File: config.mk
export PLATFORM = ihp-sg13g2
export DESIGN_NAME = rr_lock_arbiter
export DESIGN_NICKNAME = d
export VERILOG_FILES = /design/src/rtl/rr_lock_arbiter_pkg.sv /design/src/rtl/onehot_encoder.sv /design/src/rtl/rr_lock_arbiter.sv
export SDC_FILE = /design/constraint.sdc
export NUM_CORES = 1
export LEC_CHECK = 0
export ABC_AREA = 0
export ABC_CLOCK_PERIOD_IN_PS = 2100
export BUFFER_PORTS_ARGS = -buffer_cell sg13g2_buf_2
export CORE_AREA = 20 20 83 86
export DETAILED_ROUTE_END_ITERATION = 16
export DIE_AREA = 0 0 103 106
export PLACE_DENSITY = 0.45
export SKIP_LAST_GASP = 1
export SYNTH_ARGS = -nofsm -noshare
export SYNTH_HDL_FRONTEND = slang
export SYNTH_SLANG_ARGS = --single-unit
File: constraint.sdc
create_clock -name clk -period 2.1 [get_ports clk]
set_input_delay 0.21 -clock clk [delete_from_list [all_inputs] [get_ports clk]]
set_output_delay 0.21 -clock clk [all_outputs]
set_load 0.02 [all_outputs]
File: src/rtl/rr_lock_arbiter_pkg.sv
// Shared definitions for the round-robin lock arbiter.
// Only the binary grant-index width derivation lives here.
package rr_lock_arbiter_pkg;

  function automatic int idx_width(input int n);
    return (n > 1) ? $clog2(n) : 1;
  endfunction

endpackage

File: src/rtl/onehot_encoder.sv
// Converts a one-hot vector to its binary index.
// An all-zero input encodes to zero.
module onehot_encoder #(
  parameter int N = 4,
  parameter int W = 2
) (
  input  logic [N-1:0] onehot,
  output logic [W-1:0] idx
);

  always_comb begin
    idx = '0;
    for (int i = 0; i < N; i++) begin
      if (onehot[i]) idx = idx | W'(i);
    end
  end

endmodule

File: src/rtl/rr_lock_arbiter.sv
// Round-robin arbiter that locks the grant to one owner until release,
// abandon or hold timeout, with zero-bubble handover to the next requester.
module rr_lock_arbiter
  import rr_lock_arbiter_pkg::*;
#(
  parameter int N_REQ    = 4,
  parameter int W_IDX    = idx_width(N_REQ),
  parameter int MAX_HOLD = 0
) (
  input  logic             clk,
  input  logic             rst,
  input  logic [N_REQ-1:0] req,
  input  logic             release_gnt,
  output logic [N_REQ-1:0] gnt,
  output logic             gnt_valid,
  output logic [W_IDX-1:0] gnt_idx,
  output logic             timeout
);

  localparam int HOLD_W = 16;
  localparam logic [HOLD_W-1:0] HOLD_LAST =
    (MAX_HOLD == 0) ? '0 : HOLD_W'(MAX_HOLD - 1);

  typedef enum logic {IDLE, OWNED} state_t;

  state_t              state_reg, state_next;
  logic [N_REQ-1:0]    gnt_reg, gnt_next;
  logic [W_IDX-1:0]    idx_reg, idx_next;
  logic [W_IDX-1:0]    ptr_reg, ptr_next;
  logic [HOLD_W-1:0]   hold_cnt_reg, hold_cnt_next;
  logic                valid_reg;
  logic                timeout_reg, timeout_next;
  logic                new_grant;
  logic [N_REQ-1:0]    winner;
  logic                owner_req, expire, tenure_end;

  // Masked find-first from p upward; falls back to unmasked scan to wrap.
  function automatic logic [N_REQ-1:0] pick_first(input logic [N_REQ-1:0] r,
                                                  input logic [W_IDX-1:0] p);
    logic [N_REQ-1:0] masked, hit_m, hit_u;
    logic fm, fu;
    masked = '0;
    hit_m  = '0;
    hit_u  = '0;
    fm     = 1'b0;
    fu     = 1'b0;
    for (int i = 0; i < N_REQ; i++) begin
      if (i >= int'(p)) masked[i] = r[i];
    end
    for (int i = 0; i < N_REQ; i++) begin
      if (masked[i] && !fm) begin
        hit_m[i] = 1'b1;
        fm       = 1'b1;
      end
      if (r[i] && !fu) begin
        hit_u[i] = 1'b1;
        fu       = 1'b1;
      end
    end
    return fm ? hit_m : hit_u;
  endfunction

  // ptr already points at owner+1, so masking the owner's bit is all that
  // end-of-tenure arbitration needs; gnt_reg is zero while idle.
  assign winner     = pick_first(req & ~gnt_reg, ptr_reg);
  assign owner_req  = |(req & gnt_reg);
  assign expire     = (MAX_HOLD != 0) && (hold_cnt_reg == HOLD_LAST);
  assign tenure_end = release_gnt || !owner_req || expire;

  always_comb begin
    state_next    = state_reg;
    gnt_next      = gnt_reg;
    hold_cnt_next = hold_cnt_reg;
    timeout_next  = 1'b0;
    new_grant     = 1'b0;
    case (state_reg)
      IDLE: begin
        if (|req) begin
          gnt_next      = winner;
          state_next    = OWNED;
          hold_cnt_next = '0;
          new_grant     = 1'b1;
        end
      end
      OWNED: begin
        if (tenure_end) begin
          timeout_next = expire && !release_gnt && owner_req;
          if (|winner) begin
            gnt_next      = winner;
            hold_cnt_next = '0;
            new_grant     = 1'b1;
          end else begin
            gnt_next   = '0;
            state_next = IDLE;
          end
        end else if (hold_cnt_reg != '1) begin
          hold_cnt_next = hold_cnt_reg + HOLD_W'(1);
        end
      end
      default: begin
        gnt_next   = '0;
        state_next = IDLE;
      end
    endcase
  end

  onehot_encoder #(
    .N (N_REQ),
    .W (W_IDX)
  ) u_enc (
    .onehot (gnt_next),
    .idx    (idx_next)
  );

  always_comb begin
    ptr_next = ptr_reg;
    if (new_grant) begin
      ptr_next = (idx_next == W_IDX'(N_REQ - 1)) ? '0 : idx_next + W_IDX'(1);
    end
  end

  always_ff @(posedge clk) begin
    if (rst) begin
      state_reg    <= IDLE;
      gnt_reg      <= '0;
      idx_reg      <= '0;
      ptr_reg      <= '0;
      hold_cnt_reg <= '0;
      valid_reg    <= 1'b0;
      timeout_reg  <= 1'b0;
    end else begin
      state_reg    <= state_next;
      gnt_reg      <= gnt_next;
      idx_reg      <= idx_next;
      ptr_reg      <= ptr_next;
      hold_cnt_reg <= hold_cnt_next;
      valid_reg    <= |gnt_next;
      timeout_reg  <= timeout_next;
    end
  end

  assign gnt       = gnt_reg;
  assign gnt_valid = valid_reg;
  assign gnt_idx   = idx_reg;
  assign timeout   = timeout_reg;

endmodule
==> results.ini, run 1 <==
[sta]
drv_slew=0
fmaxAchievable_mhz=895
setup_viol_count_final=0
relSlewSlack=0.893
final.setup.tns_ns=0
min_period_ns=1.12
final.setup.worst_slack_ns=0.982
min_period_over_period=0.532
rsz0062_at_grt=false
fin_skew_ns=0.00942
final-hold-violation-count=0
drv_fanout=0
worst_slew_pin_slew_ns=0.267

[final_layout]
design_area_mm2=0.00132
fill_cells=265
layout_common_cells=buf_2, o21ai_1, dfrbpq_1, tiehi, a21oi_1
mostFrequentLayoutCell=buf_2
layout.cells.non_filler=102
largest_register_ffs=4
drive_gt1_frac=0.186
syn_to_final_growth_pct=16.5
final_net_count=111
antenna_cells=0

[critical_path]
crit_fanout=6
crit_chain=nand2b_2, o21ai_1, a221oi_1, o21ai_1, nand4_1
cpMostUsedCell=o21ai_1
cp-start-kind=flip-flop
critPathSlowestCell=dfrbpq_1
worst-setup-path-type=reg -> reg
critPathCaptureType=flip-flop
critPathRequiredTime_ns=2.13
slowest_delay_ns=0.24
cp.arrival_ns=1.15

[place]
dp.cells=99
dp_slack_ns=1.01
post-dp-hpwl_um=1840
globalplace.congestion=0.489
port_buffers=13
place_area_mm2=0.00129

[die]
core_mm2=0.00377
die_y_um=106
initial_utilization=0.300
die-area_mm2=0.0109
die_w_um=103
num_rows=16
nWellTaps=0
io_pins=15

[clock_tree]
cts_tree=built
cts_buffers=3
post_cts.repair.setup_buffers=0
cts.path.max_buffers=2
clkSinkCount=10
hold_buffers=0
clk_pin_slew_worst_paths_ns=0.07
clockRootBuffer=buf_2
clock_latency_ns=0.17
h-tree-depth=1
cts.repair.resized=0

[drt]
routedWlPerCell_um=22.5
drc=0
vias_per_cell=5.98
drtPass1Iterations=4
drt_iter0_markers=43
detailroute.via_count=610
finalWirelength_um=2300
ant_nets=0

[yosys]
yosysUniqueCellTypes=21
yosysTopAreaCell=dfrbpq_1
netlist_instances=80
yosys.area.top_type_share=0.432
synth_warnings=1
synth.area.top_cells=dfrbpq_1, o21ai_1, a21oi_1
synthesis.area_mm2=0.00113
postSynthAreaPerCell_um2=14.2
synth_seq_area_share=0.432
ys_ff_latch=10

[global_route]
grt_usage=0.0316
overflow=0
grt_max_degree=8
grt_pass1_vias=634
grt_pass1_wl_um=3540
antenna_found_initial=0

[pwr]
ir_drop_mv=2.13
p_per_area_mw_per_mm2=355
p_leak_nw=155

[min_path]
hold_class=in -> reg

[run]
cap_violations=0

[outcome]
status=completed

layer usage:
metal | vias up | wire (µm) | global-route usage
Metal5 | - | 0 | 0
Metal2 | 274 | 1030 | 0.0722
Metal1 | 323 | - | -
Metal4 | 0 | 41 | 0
Metal3 | 13 | 1220 | 0.0563
synthesized netlist by cell type:
| cell type | n |
|---|---|
| a21o_1 | 1 |
| a21oi_1 | 9 |
| a221oi_1 | 3 |
| a22oi_1 | 6 |
| buf_1 | 3 |
| buf_2 | 1 |
| dfrbpq_1 | 10 |
| inv_1 | 4 |
| nand2_1 | 3 |
| nand2b_1 | 4 |
| nand2b_2 | 2 |
| nand3_1 | 1 |
| nand4_1 | 2 |
| nor2_1 | 7 |
| nor2b_1 | 3 |
| nor2b_2 | 1 |
| nor4_1 | 1 |
| o21ai_1 | 11 |
| or2_1 | 6 |
| tiehi | 1 |
| tielo | 1 |
path summary, 6_finish.rpt:
check,startpoint,end,slack [ns],cells after the start
max,gnt[2],gnt_valid,0.98,5
min reg2reg,gnt[1],gnt[1],0.39,2
max reg2reg,gnt[2],gnt_valid,0.98,5
min,rst,ptr_reg[1],0.19,2
layout make-up:
| type | instances | area, µm² | area share |
|---|---|---|---|
| timing repair buffer | 14 | 125 | 0.0948 |
| multi-input combinational | 60 | 577 | 0.437 |
| tie | 11 | 79.8 | 0.0604 |
| clock buffer | 3 | 27.2 | 0.0206 |
| inverter | 4 | 21.8 | 0.0165 |
| sequential | 10 | 490 | 0.371 |
logic make-up after synthesis:
logic type             after synthesis  share of synthesized area
other                                2                     0.0128
AND/OR/NAND/NOR                     30                      0.242
flip-flops                          10                      0.432
buffers and inverters                8                     0.0464
AO/OA/AOI/OAI                       30                      0.267
report_power, final:
group	internal (mW)	switching [mW]	total (mW)
Clock	0.0285	0.0425	0.0712
Combinational	0.0403	0.0580	0.0983
Sequential	0.286	0.0129	0.299
Total	0.355	0.113	0.468
metrics by stage:
step / hold slack [ns] / total power, mW / utilization
2_1_floorplan: 0.339 / 0.370 / -
3_3_place_gp: 0.374 / 0.403 / 0.343
5_1_grt: 0.169 / 0.495 / 0.350
4_1_cts: 0.181 / 0.473 / 0.350
3_5_place_dp: 0.373 / 0.402 / 0.343
6_report: 0.186 / 0.468 / 0.350
worst max-delay path, delay by kind of cell, from the launching register on:
family | cells | cell delay (ns)
compound gates | 3 | 0.44
flops | 1 | 0.24
simple gates | 2 | 0.30
No activity file was read; power rests on OpenSTA's default activity.
==> run 2: changes to the inputs <==
- ABC_AREA: 0 -> 1
- ABC_CLOCK_PERIOD_IN_PS: 2100 -> 1100
- PLACE_DENSITY: 0.45 -> 0.48
- clock period: 2.1 -> 1.1 ns (I/O delays scaled with it)
==> run 2 against run 1 <==
Compared with the run above:
- the run now ends with setup timing unresolved
- sequential power up 140%
- clock power is 83% higher
- core utilization increased by 10 points
- clock-buffer cell count unchanged
- final cell count is 42% higher
- largest cell class unchanged
==> results.ini, run 2 <==
[sta]
fin_skew_ns=0.000921
setup_viol_count_final=4
min_period_over_period=1.03
drv_slew=0
min_period_ns=1.14
final.setup.tns_ns=-0.0938
holdWs_ns=0.0817
relSlewSlack=0.923
worst_slew_pin_slew_ns=0.194
final.setup.worst_slack_ns=-0.0354
final-hold-violation-count=0
fmaxAchievable_mhz=881
drv_fanout=0
rsz0062_at_grt=true

[final_layout]
drive_gt1_frac=0.400
antenna_cells=0
layout_common_cells=buf_1, buf_2, nand2_2, nor2_2, tiehi
mostFrequentLayoutCell=buf_1
largest_register_ffs=4
fill_cells=251
final_net_count=154
syn_to_final_growth_pct=36.7

[critical_path]
ff2ff_path_depth=11
crit_path_end=ptr_reg[0]
rr_startpoint=gnt[2]
worst-setup-path-type=reg -> reg
crit_chain=nor2_2, o21ai_1, buf_2, nand4_1, buf_1, nand3_1, nand2_2, nand2_2, nor2b_2, nor2_1, nor3_2
crit_fanout=4
startpoint=gnt[2]
cp-start-kind=flip-flop
cpMostUsedCell=nand2_2
r2r-end=ptr_reg[0]
cp.arrival_ns=1.18
critPathSlowestCell=dfrbpq_2
critPathCaptureType=flip-flop
slowest_delay_ns=0.21
critPathRequiredTime_ns=1.14
reg2reg_slack_ns=-0.04

[yosys]
netlist_instances=92
synth_common_cells=dfrbpq_1, nand2_2, nor2_2
ys.flop_type=dfrbpq_1
yosysTopAreaCell=dfrbpq_1
synthesis.area_mm2=0.00124
ys_ff_latch=10
synth_seq_area_share=0.394
synth_warnings=1
yosys.area.top_type_share=0.394
yosysUniqueCellTypes=28
synth.area.top_cells=dfrbpq_1, nand2_2, nor2_2
postSynthAreaPerCell_um2=13.5

[pwr]
combPwrFrac=0.474
pwr-share-seq=0.445
p_per_area_mw_per_mm2=934
swShare=0.342
p_sw_uw=544
ir_drop_mv=7.57
pwr-share-clk=0.082
p_int_mw=1.05
p_leak_nw=136
totalPowerFinal_mw=1.59

[clock_tree]
cts.path.max_buffers=2
clkSinkCount=10
clk_pin_slew_worst_paths_ns=0.06
clockRootBuffer=buf_2
h-tree-depth=1
clock_latency_ns=0.16
cts_buffers=3
cts_tree=built
hold_buffers=0

[place]
globalplace.congestion=0.491
post-dp-hpwl_um=1950
port_buffers=13
dp_slack_ns=-0.0553

[min_path]
hold_start=rst
hold_class=in -> reg

[die]
die_y_um=106
die-area_mm2=0.0109
core_mm2=0.00377
io_pins=15
initial_utilization=0.330
die_w_um=103
num_rows=16
nWellTaps=0

[drt]
vias_per_cell=4.83
drt_iter0_markers=45
ant_nets=0
detailroute.via_count=701
finalWirelength_um=2450
routedWlPerCell_um=16.9
drtPass1Iterations=4
drc=0

[outcome]
status=finished with violations
violations=setup timing

[global_route]
overflow=0
grt_pass1_wl_um=4080
antenna_found_initial=0
grt_max_degree=8
grt_usage=0.0333
grt_pass1_vias=741

[run]
cap_violations=0

[run 2: cell count changes after synthesis, moves of 4 or more]
cell,before,now
nand2_2,0,10
nor2_2,0,9
o21ai_1,11,2
or2_1,6,0
inv_2,0,5
nand2_1,3,8
nand3_1,1,6
a22oi_1,6,2
[run 2: cell families (layout without fill, tap and decap cells)]
kind of cell,after synthesis,in the layout,synth area share
AOI/OAI and AO/OA,11,11,0.0874
buffers and inverters,13,57,0.0729
DFF,10,10,0.394
other,2,11,0.0117
and+or+nand+nor,56,56,0.434
[run 2: what timing repair did]
action,CTS,global route
pin swaps,8,5
gates resized for setup,7,5
setup endpoints to repair,5,9
setup buffers,6,2
[run 2: area by class of cell]
cell class / instances / area, µm² / share of cell area
multi-input combinational: 67 / 684 / 0.402
sequential: 10 / 499 / 0.293
timing repair buffer: 43 / 337 / 0.198
tie: 11 / 79.8 / 0.0469
inverter: 11 / 74.4 / 0.0437
clock buffer: 3 / 27.2 / 0.0160
[run 2: worst max-delay path: cells and delay by family (launching register included)]
kind | cells | cell delay, ns
AO/OA/AOI/OAI | 1 | 0.06
buffers and inverters | 2 | 0.19
flip-flops | 1 | 0.21
AND/OR/NAND/NOR | 8 | 0.55
[run 2: power by group through the flow]
stage                     Clock [mW]  Combinational [mW]  Sequential, mW
after floorplan                    0               0.398           0.747
after global placement             0               0.677           0.708
after detailed placement           0               0.676           0.709
after CTS                      0.133               0.729           0.706
after global routing           0.147               0.845           0.716
final                          0.130               0.753           0.707
[run 2: stage by stage]
stage                util  instances  instance area (µm²)
finish              0.451        145                 1700
global route        0.451        145                 1700
CTS                 0.440        143                 1660
detailed placement  0.416        134                 1570
global placement    0.416        134                 1570
floorplan               -        101                 1310
[run 2: worst min path at each step]
stage | depth (start not counted) | to
after floorplan | 3 | state_reg
after global placement | 2 | gnt_idx[0]
after detailed placement | 2 | gnt_idx[0]
after CTS | 2 | ptr_reg[0]
after global routing | 2 | ptr_reg[0]
final | 2 | ptr_reg[0]
[run 2: metal layers]
layer	GRT usage	share of wire	routed length, µm	up-vias
Metal4	0	0.0045	11	0
Metal1	-	-	-	397
Metal3	0.0497	0.43	1060	2
Metal5	0	0	0	-
Metal2	0.0897	0.56	1370	302
